File: config.mk
export PLATFORM = asap7
export DESIGN_NAME = lb_responder_flat
export DESIGN_NICKNAME = d
export VERILOG_FILES = /design/src/rtl/lb_if.sv /design/src/rtl/lb_responder.sv /design/src/flat_wrapper.sv
export SDC_FILE = /design/constraint.sdc
export NUM_CORES = 1
export LEC_CHECK = 0
export ABC_AREA = 1
export BUFFER_PORTS_ARGS = -buffer_cell BUFx2_ASAP7_75t_R
export CORE_UTILIZATION = 58
export CORNER = TC
export DETAILED_ROUTE_END_ITERATION = 6
export HOLD_SLACK_MARGIN = 5.0
export PLACE_DENSITY = 0.91
export SLEW_MARGIN = 15
export SYNTH_ARGS = -nofsm -noshare
export SYNTH_HDL_FRONTEND = slang
export SYNTH_SLANG_ARGS = --single-unit
File: constraint.sdc
# times in ps, capacitances in fF
create_clock -name lb_clk -period 574 [get_ports lb_clk]
set_clock_uncertainty 5 [all_clocks]
set_input_delay 57.4 -clock lb_clk [delete_from_list [all_inputs] [get_ports lb_clk]]
set_output_delay 57.4 -clock lb_clk [all_outputs]
set_load 10 [all_outputs]
File: src/rtl/lb_if.sv
// Local-bus master/slave bundle: address, write data, one-cycle strobes and read return data.
interface lb_if;
  logic [16:0] lb_addr;
  logic [31:0] lb_data;
  logic        lb_write;
  logic        lb_read;
  logic [31:0] lb_out;

  modport master (output lb_addr, lb_data, lb_write, lb_read, input lb_out);
  modport slave  (input lb_addr, lb_data, lb_write, lb_read, output lb_out);
endinterface

File: src/rtl/lb_responder.sv
// Local-bus slave: registered config write strobe, 2-cycle pipelined reads (one per cycle, never stalls),
// buffer release pulse on last-word read. Optional CFG readback shadow regs under LB_CFG_READBACK_EN.
module lb_responder #(
  parameter int reg_aw = 5,
  parameter int buf_aw = 10
) (
  input  logic              lb_clk,
  input  logic              rst,
  lb_if.slave               lb,
  output logic              cfg_we,
  output logic [reg_aw-1:0] cfg_addr,
  output logic [31:0]       cfg_data,
  output logic [buf_aw-1:0] buf_addr,
  input  logic [15:0]       buf_data,
  input  logic              buf_ready,
  output logic              buf_ack
);

  localparam logic [1:0] RG_NONE = 2'd0;
  localparam logic [1:0] RG_CFG  = 2'd1;
  localparam logic [1:0] RG_BUF  = 2'd2;
  localparam logic [1:0] RG_STAT = 2'd3;

  function automatic logic [15:0] sat_inc(input logic [15:0] v, input logic en);
    return (en && v != 16'hFFFF) ? v + 16'd1 : v;
  endfunction

  logic [1:0]        region;
  logic              wr_hit;
  logic [31:0]       cfg_rd;
  logic [31:0]       stat_rd;
  logic              early;

  logic              cfg_we_q, cfg_we_d;
  logic [reg_aw-1:0] cfg_addr_q, cfg_addr_d;
  logic [31:0]       cfg_data_q, cfg_data_d;
  logic              s1_vld_q, s1_vld_d;
  logic [1:0]        s1_region_q, s1_region_d;
  logic              s1_last_q, s1_last_d;
  logic [31:0]       s1_snap_q, s1_snap_d;
  logic [31:0]       lb_out_q, lb_out_d;
  logic [15:0]       ack_cnt_q, ack_cnt_d;
  logic [15:0]       wr_cnt_q, wr_cnt_d;
  logic [15:0]       rd_cnt_q, rd_cnt_d;
  logic [15:0]       early_cnt_q, early_cnt_d;

  always_comb begin
    region = RG_NONE;
    if (lb.lb_addr[16:reg_aw] == '0)
      region = RG_CFG;
    else if (lb.lb_addr[16] && lb.lb_addr[15:14] == 2'b01)
      region = RG_BUF;
    else if (lb.lb_addr[15:12] == 4'hC)
      region = RG_STAT;
  end

  assign wr_hit   = lb.lb_write && (region == RG_CFG);
  assign buf_addr = lb.lb_addr[buf_aw-1:0];

`ifdef LB_CFG_READBACK_EN
  logic [31:0] shadow_q [2**reg_aw];
  logic [31:0] shadow_d [2**reg_aw];

  always_comb begin
    shadow_d = shadow_q;
    if (wr_hit)
      shadow_d[lb.lb_addr[reg_aw-1:0]] = lb.lb_data;
  end

  always_ff @(posedge lb_clk or posedge rst) begin
    if (rst) begin
      for (int i = 0; i < 2**reg_aw; i++)
        shadow_q[i] <= '0;
    end else begin
      shadow_q <= shadow_d;
    end
  end

  // Sampled before the edge that commits a same-cycle write, so reads see the old value.
  assign cfg_rd = shadow_q[lb.lb_addr[reg_aw-1:0]];
`else
  assign cfg_rd = '0;
`endif

  always_comb begin
    stat_rd = '0;
    case (lb.lb_addr[1:0])
      2'd0: stat_rd = {buf_ready, 15'b0, ack_cnt_q};
      2'd1: stat_rd = {16'b0, wr_cnt_q};
      2'd2: stat_rd = {16'b0, rd_cnt_q};
      default: stat_rd = {16'b0, early_cnt_q};
    endcase
  end

  assign buf_ack = s1_vld_q && (s1_region_q == RG_BUF) && s1_last_q && buf_ready;
  assign early   = s1_vld_q && (s1_region_q == RG_BUF) && s1_last_q && !buf_ready;

  always_comb begin
    cfg_we_d    = wr_hit;
    cfg_addr_d  = wr_hit ? lb.lb_addr[reg_aw-1:0] : cfg_addr_q;
    cfg_data_d  = wr_hit ? lb.lb_data : cfg_data_q;

    s1_vld_d    = lb.lb_read;
    s1_region_d = region;
    s1_last_d   = &lb.lb_addr[buf_aw-1:0];
    s1_snap_d   = (region == RG_CFG) ? cfg_rd : (region == RG_STAT) ? stat_rd : 32'h0;

    lb_out_d = lb_out_q;
    if (s1_vld_q) begin
      case (s1_region_q)
        RG_BUF:          lb_out_d = {{16{buf_data[15]}}, buf_data};
        RG_CFG, RG_STAT: lb_out_d = s1_snap_q;
        default:         lb_out_d = 32'h0;
      endcase
    end

    ack_cnt_d   = sat_inc(ack_cnt_q, buf_ack);
    wr_cnt_d    = sat_inc(wr_cnt_q, wr_hit);
    rd_cnt_d    = sat_inc(rd_cnt_q, lb.lb_read);
    early_cnt_d = sat_inc(early_cnt_q, early);
  end

  always_ff @(posedge lb_clk or posedge rst) begin
    if (rst) begin
      cfg_we_q    <= 1'b0;
      cfg_addr_q  <= '0;
      cfg_data_q  <= '0;
      s1_vld_q    <= 1'b0;
      s1_region_q <= RG_NONE;
      s1_last_q   <= 1'b0;
      s1_snap_q   <= '0;
      lb_out_q    <= '0;
      ack_cnt_q   <= '0;
      wr_cnt_q    <= '0;
      rd_cnt_q    <= '0;
      early_cnt_q <= '0;
    end else begin
      cfg_we_q    <= cfg_we_d;
      cfg_addr_q  <= cfg_addr_d;
      cfg_data_q  <= cfg_data_d;
      s1_vld_q    <= s1_vld_d;
      s1_region_q <= s1_region_d;
      s1_last_q   <= s1_last_d;
      s1_snap_q   <= s1_snap_d;
      lb_out_q    <= lb_out_d;
      ack_cnt_q   <= ack_cnt_d;
      wr_cnt_q    <= wr_cnt_d;
      rd_cnt_q    <= rd_cnt_d;
      early_cnt_q <= early_cnt_d;
    end
  end

  assign cfg_we    = cfg_we_q;
  assign cfg_addr  = cfg_addr_q;
  assign cfg_data  = cfg_data_q;
  assign lb.lb_out = lb_out_q;

endmodule

File: src/flat_wrapper.sv
// flat-port wrapper written by rule: the top's interface ports become plain ports
module lb_responder_flat 
#(
  parameter int reg_aw = 5,
  parameter int buf_aw = 10
)
  (lb_clk, rst, cfg_we, cfg_addr, cfg_data, buf_addr, buf_data, buf_ready, buf_ack, lb_lb_addr, lb_lb_data, lb_lb_write, lb_lb_read, lb_lb_out);
  lb_if lb_i ();
  input  logic lb_clk;
  input  logic rst;
  output logic cfg_we;
  output logic [reg_aw-1:0] cfg_addr;
  output logic [31:0] cfg_data;
  output logic [buf_aw-1:0] buf_addr;
  input  logic [15:0] buf_data;
  input  logic buf_ready;
  output logic buf_ack;
  input wire logic [$bits(lb_i.lb_addr)-1:0] lb_lb_addr;
  input wire logic [$bits(lb_i.lb_data)-1:0] lb_lb_data;
  input wire logic [$bits(lb_i.lb_write)-1:0] lb_lb_write;
  input wire logic [$bits(lb_i.lb_read)-1:0] lb_lb_read;
  output wire logic [$bits(lb_i.lb_out)-1:0] lb_lb_out;
  assign lb_i.lb_addr = lb_lb_addr;
  assign lb_i.lb_data = lb_lb_data;
  assign lb_i.lb_write = lb_lb_write;
  assign lb_i.lb_read = lb_lb_read;
  assign lb_lb_out = lb_i.lb_out;
  lb_responder #(.reg_aw(reg_aw), .buf_aw(buf_aw)) u_core (.lb_clk(lb_clk), .rst(rst), .lb(lb_i), .cfg_we(cfg_we), .cfg_addr(cfg_addr), .cfg_data(cfg_data), .buf_addr(buf_addr), .buf_data(buf_data), .buf_ready(buf_ready), .buf_ack(buf_ack));
endmodule
# Word level (Yosys, flattened, before mapping)
# Index checks and enable logic that the tools add are counted.
op_classes:
  addsub: 4
  n_eq_ne: 13
  muxes: 7
  reduce_logical: 15
ops:
  columns: ["operator", "count"]
  rows:
  - ["$pmux 32 s3", 1]
  - ["$add 16x1->16 const B", 4]
  - ["$mux 32", 2]
  - ["$ne 16x16->1 const B", 4]
  - ["$pmux 32 s2", 1]
  - ["$logic_not 12->1", 1]
  - ["$logic_and 1x1->1", 10]
  - ["$reduce_and 10->1", 1]
  - ["$eq 2x1->1 const B", 4]
  - ["$eq 2x2->1 const B", 4]
  - ["$mux 2", 3]
  - ["$eq 4x4->1 const B", 1]
  - ["$logic_not 2->1", 1]
  - ["$reduce_or 2->1", 1]
  - ["$logic_not 1->1", 1]
totals:
  ff_bits: 170
  input_bits: 70
  output_inout_bits: 81
  elab_cells: 51

# Logic depth before layout (Yosys ltp)
# Gate-level depths: netlist of the first run.
logic_depth:
  depth_word: 7
  mapped_depth: 9
  ltp_nobuf: 8

# Worst setup path before layout of the first run
# No wires, ideal clock.
synth_path:
  path_kind: "register to register"
  start: "register u_core.wr_cnt_q[0]"
  end: "register u_core.wr_cnt_q[1]"
  setup_time_ps: 22.5
  arrival_time_ps: 255.9
  t_required_ps: 546.5
  slack_ps: 290.7
  path_stages_with_launch: 10
  n_path_buf: 1
  period_less_slack_ps: 283.3
  path_cell_list: "DFFASRHQNx1 > NOR2x2 > NAND2x2 > NOR2x2 > NAND2x2 > NOR2x2 > NOR2x2 > INVx4 > BUFx12f > OAI21x1"
synth_via:
  elab_chain_cells: 2
  word_cells_on_any_way: 3
  cone_classes: "1 x add/sub; 1 x eq/ne; 1 x reduce/logical"
synth_lines:
  columns: ["element", "line_no", "source"]
  rows:
  - ["from (decl)", "lb_responder.sv:43", "logic [15:0] wr_cnt_q, wr_cnt_d;"]
  - ["from (signal assigned)", "lb_responder.sv:147", "wr_cnt_q <= wr_cnt_d;"]
  - ["branches (longest 2 deep; another with $add 16x1->16)", null, null]
# Parallel ways; which one is timed is not known.
# A chain may end at the register's enable or synchronous reset.

# Final worst setup path of the first run
layout_path:
  start: "register u_core.s1_vld_q"
  end: "output buf_ack"
layout_via:
  elab_chain_cells: 3
layout_lines:
  columns: ["element", "line_no", "source"]
  rows:
  - ["from (decl)", "lb_responder.sv:37", "logic s1_vld_q, s1_vld_d;"]
  - ["from (signal assigned)", "lb_responder.sv:141", "s1_vld_q <= s1_vld_d;"]
  - ["$logic_and 1x1->1 (3 in a row)", "lb_responder.sv:95", "assign buf_ack = s1_vld_q && (s1_region_q == RG_BUF) && s1_last_q && buf_ready;"]
  - ["to (decl)", "flat_wrapper.sv:17", "output logic buf_ack;"]
# Every way passes these cells.

==> impl_results.md, run 1 <==
* Status: finished, final reports clean
* Placed cells at approximately 1200
* Vias per inst at approximately 6.7
* WL M3 at approximately 1300 um
* I/O Buffers at 150
* Crit path from: u_core.s1_vld_q$_DFF_PP0_
* Reg-to-reg startpoint: u_core.s1_vld_q$_DFF_PP0_
* Actual slew at the worst max-slew pin at roughly 240 ps
* Final weighted congestion of routability-driven global placement at around 0.54
* Post-DP HPWL at 1730 um
* Crit path max fanout at 19
* Antenna diodes at 0
* Commonest non-fill, non-tap cell in the layout: BUFx2
* Vias in the first global route at around 8000
* Insertion delay to the later sink of the worst-skew pair at roughly 86 ps
* Buffers plus inverters on the worst setup path at 4
* Flop2flop setup slack at roughly 170 ps
* Worst Hold Class: input pin to flop
* Syn Inst Count at between 800 and 900
* CTS root buf: BUFx4
* Final WL at roughly 2500 um
* Via Count at just under 9000
* Post-layout nets at 1245
* H-tree levels at 4
* CTS sink cnt at 141
* WP data required at between 500 and 600 ps
* Hold Path Origin: buf_data[6]
* Slowest cell on crit path: DFFASRHQNx1
* Die height at about 16 um
* Rel. slew slack at 0.254
* Die Wd at 16.4 um
* Flop and latch count out of synthesis at between 100 and 150
* Fraction of layout cells with a size suffix above 1 at 0.318
* Final Hold Viols at 0
* WHS Endpoint: u_core.lb.lb_out[6]$_DFFE_PP0P_
* CTS tree: done
* Pwr Density at between 4000 and 5000 nW/um2
* I/O pin count at between 150 and 200
* Endpoint class of the critical path: output port
* Worst r2r path cells at 8
* WS Path Type: flop to output port
* Drt initial violations at approximately 220
* M4 WL at 325 um
* Maximum VDD drop at around 1800 uV
* Pin count of the biggest net entering global routing at between 80 and 90
* Synth warn at 1
* Worst-path clk slew at 18 ps
* RSZ-0062 raised after global routing: false
* Layout Area Growth over Synthesis at 22.4%
* Final worst path period share at 0.707
* Library cells used by synthesis at 35
* Highest-count cells in the layout ignoring fill and taps: BUFx2 (221), DFFASRHQNx1 (141), TIEHIx1 (141)
* Setup TNS at 0 ps
* Crit path DAT at 344 ps
* Leak Pwr at between 100 and 150 nW
* Critical path's top delay family: buffers and inverters
* Non-Filler Instances at between 1000 and 1500
* Fin crit period at 406 ps
* DR WL/cell at around 2 um
* FF-to-FF End: u_core.early_cnt_q[13]$_DFFE_PP0P_
* Hold depth at 4
* Sequential share of the synthesized area at 0.446
* Layout Utilization at 0.729
* ANT nets after route at 0
* Mapped Area at ~120 um2
* Worst-case clock buffer depth at 2
* Die Area at roughly 270 um2
* Max Cap Viol at 0
* CP Cell Sequence: BUFx3 -> INVx3 -> NAND2x1 -> OR3x1 -> INVx1 -> BUFx2
* CP peak stage delay at about 55 ps
* Post-Syn Area per Cell at around 0.14 um2
* All-Layer GR Usage at 0.112
* Max Clk Rate at about 2500 MHz
* Startpoint Class: flop
* TritonCTS buffer count at 17
* Row cnt at 52
* Placeable core area at around 200 um2
* M2 Wirelength at approximately 790 um
* First-pass GRT wire length at 3900 um
* Initial core utilization at 0.596
* Residual DRC at 0
* Setup violators final at 0
* GR Overflow Total at 0
* Slew Viols, Final at 0
* First-pass DRT Iterations at 4
## tightest hold or removal path, stage by stage
cell and delay (ps):
BUFx2 16, BUFx2 18, NAND2x1 13, AOI22x1 10
## Yosys cell counts
| master | count | area, um2 |
|---|---|---|
| AO22x1 | 27 | 3.54 |
| NAND2x2 | 4 | 0.583 |
| AND5x1 | 1 | 0.117 |
| AND2x2 | 19 | 1.66 |
| AOI21x1 | 29 | 3.38 |
| BUFx4f | 1 | 0.117 |
| XOR2x2 | 37 | 5.93 |
| AND3x1 | 42 | 3.67 |
| NOR2x2 | 9 | 1.31 |
| BUFx6f | 1 | 0.146 |
| OAI21x1 | 51 | 5.95 |
| AND4x1 | 3 | 0.306 |
| BUFx12f | 1 | 0.262 |
| INVx1 | 132 | 5.77 |
| OA22x2 | 2 | 0.292 |
| INVx3 | 1 | 0.0729 |
| NAND3x2 | 1 | 0.292 |
| NOR2x1 | 74 | 6.47 |
| NAND2x1 | 85 | 7.44 |
| OA21x2 | 35 | 3.57 |
| OR3x1 | 5 | 0.437 |
| DFFASRHQNx1 | 141 | 53.5 |
| XNOR2x2 | 3 | 0.481 |
| NOR3x1 | 7 | 1.12 |
| NOR3x2 | 1 | 0.292 |
| TIEHIx1 | 1 | 0.0437 |
| BUFx2 | 45 | 3.28 |
| AO21x1 | 43 | 3.76 |
| OR2x2 | 1 | 0.0875 |
| NAND3x1 | 10 | 1.60 |
| INVx2 | 4 | 0.233 |
| OAI22x1 | 5 | 0.729 |
| BUFx3 | 12 | 1.05 |
| INVx4 | 1 | 0.0875 |
| AOI22x1 | 15 | 2.19 |
## registers in the layout, summed over array words and instances, names as in the netlist, 2 cells and up
signal	count
u_core.lb.lb_out	18
u_core.s1_region_q	2
u_core.rd_cnt_q	16
u_core.early_cnt_q	16
u_core.cfg_addr	5
u_core.ack_cnt_q	16
u_core.cfg_data	32
u_core.s1_snap_q	17
u_core.wr_cnt_q	16
## power breakdown
| group | leakage, nW | switching (mW) | internal (mW) | total [mW] |
|---|---|---|---|---|
| clock network | 7.26 | 0.138 | 0.144 | 0.282 |
| registers | 21.9 | 0.0203 | 0.213 | 0.233 |
| logic | 74.6 | 0.107 | 0.0595 | 0.166 |
| total | 104 | 0.264 | 0.417 | 0.681 |
## per-stage QoR
stage / setup WS, ps / area [um2] / hold WS, ps / power (mW)
finish: 168 / 147 / 7.96 / 0.681
CTS: 167 / 146 / 5.24 / 0.680
global placement: 188 / 136 / 53.7 / 0.392
floorplan: 130 / 126 / 42.0 / 0.368
detailed placement: 183 / 136 / 54.5 / 0.394
global route: 153 / 147 / 5.37 / 0.700
## cells by family (layout without fill, tap and decap cells)
kind of cell           Yosys count  after routing  synth area share
AO/OA/AOI/OAI                  207            207             0.196
XOR/XNOR                        40             40            0.0536
buffers and inverters          198            397            0.0920
flip-flops                     141            141             0.446
other                            1            141          0.000365
AND/OR/NAND/NOR                262            262             0.212
## layer usage
layer,track usage,share of wire,vias up
M7,0,0,-
M6,0,0.00040,0
M2,0.250,0.31,4659
M5,0.0332,0.039,2
M4,0.0307,0.13,106
M1,-,-,3199
M3,0.236,0.52,677
## how the worst max path moves through the flow
stage / to / slack (ps) / cells past startpoint
after detailed placement: u_core.early_cnt_q[12]$_DFFE_PP0P_ / 183 / 8
after global placement: u_core.wr_cnt_q[0]$_DFFE_PP0P_ / 188 / 8
after global routing: buf_ack / 153 / 6
after CTS: buf_ack / 167 / 6
after floorplan: u_core.ack_cnt_q[0]$_DFFE_PP0P_ / 130 / 1
final: buf_ack / 168 / 6
## final cells by class
cell class | count | area [um2]
multi-input cells | 509 | 55.2
tie cells | 141 | 6.17
clock buffers | 18 | 3.54
well taps | 104 | 3.03
clock inverters | 14 | 2.19
flip-flops and latches | 141 | 53.5
fillers | 846 | 54.4
repair buffers | 227 | 16.7
inverters | 138 | 6.21
## timing repair
item / in CTS / in global routing
hold buffers: 59 / 12
setup buffers: 0 / 0
gates resized for setup: 0 / 0
endpoints found under the hold margin: 54 / 15
No activity file was read; power rests on OpenSTA's default activity.
==> run 2: changes to the inputs <==
Clock period 574 ps to 419 ps, I/O delays scaled along.
==> run 2 against run 1 <==
Wire length increased by 4.0%. Highest routed layer is now M5. Sequential power increased by 37%. Largest cell class unchanged. Total power increased by 36%. Global-route usage increased by 0.74 points.
==> impl_results.md, run 2 (same netlist as run 1, synthesis figures left out) <==
* CTS tree: done
* Fraction of layout cells with a size suffix above 1 at 0.345
* Final Hold Viols at 0
* Status: finished, final reports clean
* Hold slack at roughly 9.2 ps
* DR WL/cell at between 1.5 and 2 um
* Non-Filler Instances at roughly 1300
* Min setup slack post-route at about 68 ps
* Drt initial violations at ~170
* Die height at between 15 and 20 um
* M2 Wirelength at just under 800 um
* Crit path from: u_core.s1_vld_q$_DFF_PP0_
* Setup violators final at 0
* Setup Slack @ Placement at around 90 ps
* Pwr Density at between 6000 and 7000 nW/um2
* Setup TNS at 0 ps
* GR Overflow Total at 0
* Residual DRC at 0
* Die Wd at 16.4 um
* WS Path Type: flop to output port
* Leak Pwr at 108 nW
* Placed cells at roughly 1200
* CP Cell Sequence: INVx3 -> NAND2x1 -> OR3x1 -> INVx1 -> BUFx2
* M4 WL at between 300 and 400 um
* Post-DP HPWL at 1770 um
* Via Count at around 9000
* Worst-case clock buffer depth at 2
* Cts hold-fix bufs at 113
* Max Cap Viol at 0
* Initial core utilization at 0.596
* First-pass GRT wire length at about 4100 um
* Hold Path Origin: lb_lb_addr[2]
* Worst r2r path cells at 7
* All-Layer GR Usage at 0.120
* CP peak stage delay at between 60 and 70 ps
* Hold depth at 4
* Final worst path period share at 0.839
* I/O Buffers at 150
* Slew Viols, Final at 0
* Worst Hold Class: input pin to flop
* Crit path max fanout at 19
* WL M3 at roughly 1400 um
* Vias in the first global route at between 8000 and 9000
* Actual slew at the worst max-slew pin at about 230 ps
* Worst-path clk slew at about 15 ps
* Post-layout nets at around 1300
* Reg-to-reg startpoint: u_core.early_cnt_q[0]$_DFFE_PP0P_
* Endpoint class of the critical path: output port
* Placed inst area at 136 um2
* First-pass DRT Iterations at 4
* CTS sink cnt at between 100 and 150
* H-tree levels at 4
* Die Area at about 270 um2
* RSZ-0062 raised after global routing: false
* Antenna diodes at 0
* Final weighted congestion of routability-driven global placement at 0.563
* Post-CTS Setup Inserts at 0
* Final WL at around 2600 um
* Highest-count cells in the layout ignoring fill and taps: BUFx2 (268), DFFASRHQNx1 (141), TIEHIx1 (141)
* Insertion delay to the later sink of the worst-skew pair at between 80 and 90 ps
* CTS root buf: BUFx4
* CTS resizes at 0
* Startpoint Class: flop
* TritonCTS buffer count at 17
* Finished Cell Area at 150 um2
* FF-to-FF End: u_core.early_cnt_q[12]$_DFFE_PP0P_
* Crit path DAT at 305 ps
* Rel. slew slack at 0.293
* Vias per inst at ~6.7
* Critical path's top delay family: buffers and inverters
* Commonest non-fill, non-tap cell in the layout: BUFx2
* Maximum VDD drop at 2320 uV
* Placeable core area at approximately 200 um2
* Max reg flops at 32
* Fin crit period at between 300 and 400 ps
* WP data required at 372 ps
* Layout Area Growth over Synthesis at 24.9%
* ANT nets after route at 0
* Max Clk Rate at between 2000 and 3000 MHz
* Slowest cell on crit path: DFFASRHQNx1
* WHS Endpoint: u_core.cfg_addr[2]$_DFFE_PP0P_
* I/O pin count at 151
* Pin count of the biggest net entering global routing at between 70 and 80
* Buffers plus inverters on the worst setup path at 3
* Flop2flop setup slack at 84 ps
* Row cnt at 52
==> run 2: cell types whose count changed in the layout (fill, tap and decap cells not counted), moves of 3 or more <==
cell / previous run / this run
BUFx10: 16 / 19
BUFx2: 221 / 268
INVx3: 1 / 6
INVx6: 4 / 1
BUFx3: 5 / 9
==> run 2: worst register-to-register path: stages (launching register included) <==
cell         delay (ps)
DFFASRHQNx1          81
NOR2x2               36
NAND2x1              33
NOR2x2               27
AOI21x1              55
INVx2                48
NAND2x1              27
OAI21x1              15
==> run 2: per-stage QoR <==
stage / power (mW) / utilization
after detailed placement: 0.540 / 0.678
final: 0.927 / 0.744
after global placement: 0.537 / 0.678
after floorplan: 0.504 / -
after global routing: 0.950 / 0.744
after CTS: 0.923 / 0.743
==> run 2: metal layers <==
| layer | up-vias | part of all wire | GRT usage |
|---|---|---|---|
| M1 | 3299 | - | - |
| M2 | 4878 | 0.30 | 0.255 |
| M3 | 706 | 0.53 | 0.265 |
| M4 | 107 | 0.13 | 0.0317 |
| M5 | 0 | 0.040 | 0.0300 |
| M6 | 0 | 0 | 0 |
| M7 | - | 0 | 0 |
==> run 2: area by class of cell <==
class / count / area, um2
inverters: 138 / 6.21
tie cells: 141 / 6.17
fillers: 804 / 51.4
repair buffers: 277 / 20.5
multi-input cells: 509 / 55.2
flip-flops and latches: 141 / 53.5
well taps: 104 / 3.03
clock inverters: 8 / 0.685
clock buffers: 23 / 4.20
==> run 2: worst max-delay path by stage <==
stage | cells past startpoint | to
4_1_cts | 5 | buf_ack
3_5_place_dp | 7 | u_core.early_cnt_q[3]$_DFFE_PP0P_
5_1_grt | 5 | buf_ack
6_report | 5 | buf_ack
2_1_floorplan | 9 | u_core.wr_cnt_q[1]$_DFFE_PP0P_
3_3_place_gp | 7 | u_core.early_cnt_q[3]$_DFFE_PP0P_
==> run 2: power by group <==
group          internal, mW  leakage, nW  switching, mW  total [mW]
combinational        0.0872         79.0          0.148       0.235
sequential            0.292         21.9         0.0277       0.320
clock                 0.212         6.95          0.159       0.371
total                 0.592          108          0.334       0.927
==> run 3: changes to the inputs <==
Settings changed: ABC_AREA 1 to 0, CORE_UTILIZATION 58 to 57.
Clock period 419 ps to 330 ps, I/O delays scaled along.
==> run 3 against run 2 <==
Cell count down 6.4%. Worst hold slack better by 0.32 ps. Die area down 11%. Synthesized cell count down 20%. Register-to-register slack worse by 79 ps.
==> impl_results.md, run 3 <==
* FF-to-FF End: u_core.ack_cnt_q[14]$_DFFE_PP0P_
* Synth Flop Type: DFFASRHQNx1
* Endpoint class of the critical path: flop
* Setup violators final at 0
* I/O pin count at around 150
* All-Layer GR Usage at 0.158
* GR Overflow Total at 0
* Post-layout nets at ~1200
* Yosys top cell by area: DFFASRHQNx1
* Row cnt at 49
* RSZ-0062 raised after global routing: true
* Hold Path Origin: lb_lb_addr[5]
* Final weighted congestion of routability-driven global placement at 0.583
* DR WL/cell at between 2 and 2.5 um
* Synth top area cells: DFFASRHQNx1 (52%), OA21x2 (6.9%), NAND2x1 (6.5%)
* Switching component of the power at around 410 uW
* Layout Area Growth over Synthesis at 36.0%
* Maximum VDD drop at roughly 3400 uV
* Flop and latch count out of synthesis at between 100 and 150
* TritonCTS buffer count at 17
* Hold depth at 5
* Area share of the leading cell type in the synthesized netlist at 0.519
* Library cells used by synthesis at 28
* Worst-path clk slew at around 16 ps
* Final WL at 3110 um
* Startpoint Class: flop
* Hold slack at 9.49 ps
* Commonest non-fill, non-tap cell in the layout: BUFx2
* Vias in the first global route at 8396
* Sw Share at 0.331
* Fraction of layout cells with a size suffix above 1 at 0.483
* Die Wd at around 15 um
* Most frequent cells after synthesis: DFFASRHQNx1 (141), INVx1 (115), NAND2x1 (77)
* Simple-gate share of the synthesized area at 0.169
* First-pass DRT Iterations at 5
* Placeable core area at around 180 um2
* XOR/XNOR Fraction of Synth Area at 0.0723
* Post-Syn Area per Cell at between 0.15 and 0.2 um2
* Antenna diodes at 0
* Sequential share of the synthesized area at 0.519
* Pin count of the biggest net entering global routing at between 70 and 80
* Min setup slack post-route at roughly 5.2 ps
* I/O Buffers at 150
* Ys async rst share at 1.00
* Max Cap Viol at 0
* Die height at roughly 15 um
* Leak Pwr at between 100 and 150 nW
* ANT nets after route at 0
* Slew Viols, Final at 0
* Reg-to-reg startpoint: u_core.s1_region_q[0]$_DFF_PP0_
* Setup Slack @ Placement at between 15 and 20 ps
* Pwr Density at 8760 nW/um2
* Mapped Area at slightly above 100 um2
* Clk network pwr share at 0.392
* Max reg flops at 32
* Seq pwr share at 0.376
* Combinational Power Share at 0.233
* Post-DP HPWL at roughly 1600 um
* Status: finished, final reports clean
* Residual DRC at 0
* Crit path DAT at between 300 and 400 ps
* H-tree levels at 4
* Initial core utilization at 0.582
* Count leader, synth: DFFASRHQNx1
* First-pass GRT wire length at around 4700 um
* Worst-case clock buffer depth at 2
* Rel. slew slack at 0.568
* Synth warn at 1
* CTS sink cnt at around 140
* Worst r2r path cells at 7
* Actual slew at the worst max-slew pin at between 100 and 150 ps
* Max Clk Rate at about 3000 MHz
* CTS tree: done
* Area of the multi-input gates at 40.3 um2
* Crit path max fanout at 5
* Vias per inst at roughly 7.3
* Final Hold Viols at 0
* Die Area at 239 um2
* Via Count at between 9000 and 10000
* Insertion delay to the later sink of the worst-skew pair at 87 ps
* Adder-cell share of the synthesized area at 0
* Reg area at 53.5 um2
* WS Path Type: flop to flop
* Largest family of logic cells by synthesized area: simple AND/OR/NAND/NOR gates
* Fin crit period at about 320 ps
* Final worst path period share at 0.984
* # fillers at ~490
* Compound-Gate Fraction of Synth Area at 0.150
* Syn Inst Count at approximately 700
* WP data required at a little under 400 ps
* Highest-count cells in the layout ignoring fill and taps: BUFx2 (320), DFFASRHQNx1 (141), TIEHIx1 (141)
* CTS root buf: BUFx4
* Worst Hold Class: input pin to flop
* Drt initial violations at about 330
* WHS Endpoint: u_core.s1_region_q[0]$_DFF_PP0_
* Flop2flop setup slack at about 5.2 ps
* P_int at 821 uW
[run 3: cell types whose count changed in the layout (fill, tap and decap cells not counted), moves of 34 or more]
cell,previous run,this run
AO21x1,43,4
OAI21x1,51,13
OA211x2,0,34
AND3x1,42,2
BUFx2,268,320
NOR2x1,74,5
OA21x2,35,70
[run 3: cell type report]
cell class,instances,share of cell area
inverters,117,0.0372
tie cells,141,0.0440
flip-flops and latches,141,0.382
clock buffers,21,0.0280
repair buffers,357,0.192
well taps,98,0.0204
clock inverters,11,0.00864
multi-input cells,369,0.288
[run 3: metal layers]
metal / global-route usage / routed length (um) / share of wire
M2: 0.324 / 778 / 0.25
M3: 0.339 / 1620 / 0.52
M4: 0.0491 / 540 / 0.17
M5: 0.0591 / 159 / 0.051
M6: 0.00106 / 2 / 0.00064
M7: 0.00237 / 5 / 0.0016
[run 3: worst max-delay path, cell delays in order, from the launching register on]
cell and delay [ps]:
DFFASRHQNx1 63, INVx2 14, OR5x1 55, BUFx3 23, BUFx3 19, OR3x1 42
OR4x1 46, XOR2x2 36
[run 3: power by group through the flow]
stage	clock (mW)	sequential, mW	combinational, mW
global placement	0	0.467	0.242
CTS	0.471	0.459	0.272
floorplan	0	0.477	0.180
detailed placement	0	0.468	0.245
global route	0.494	0.462	0.293
finish	0.481	0.461	0.285
[run 3: stage by stage]
step / area, um2 / power, mW / setup TNS [ps] / util / std cells
after floorplan: 109 / 0.657 / 0 / - / 822
after global placement: 122 / 0.709 / 0 / 0.690 / 1051
after detailed placement: 122 / 0.713 / 0 / 0.690 / 1051
after CTS: 140 / 1.20 / 0 / 0.789 / 1253
after global routing: 140 / 1.25 / -2.31 / 0.791 / 1255
final: 140 / 1.23 / 0 / 0.791 / 1255
[run 3: worst max-delay path by stage]
stage,startpoint,end
finish,u_core.s1_region_q[0]$_DFF_PP0_,u_core.ack_cnt_q[14]$_DFFE_PP0P_
global route,u_core.s1_region_q[0]$_DFF_PP0_,buf_ack
CTS,u_core.s1_region_q[0]$_DFF_PP0_,buf_ack
detailed placement,u_core.s1_region_q[0]$_DFF_PP0_,u_core.early_cnt_q[13]$_DFFE_PP0P_
global placement,u_core.s1_region_q[0]$_DFF_PP0_,u_core.early_cnt_q[8]$_DFFE_PP0P_
floorplan,u_core.rd_cnt_q[1]$_DFFE_PP0P_,u_core.rd_cnt_q[12]$_DFFE_PP0P_
[run 3: timing repair]
action,in CTS,in global routing
hold buffers,168,1
setup buffers,2,1
endpoints found under the hold margin,113,1
gates resized for setup,1,3
pin swaps,1,1
endpoints found under the setup margin,1,1
[run 3: cell families after synthesis]
kind of cell,after synthesis
flip-flops,141
AND/OR/NAND/NOR,184
other,1
buffers and inverters,171
AO/OA/AOI/OAI,139
XOR/XNOR,46
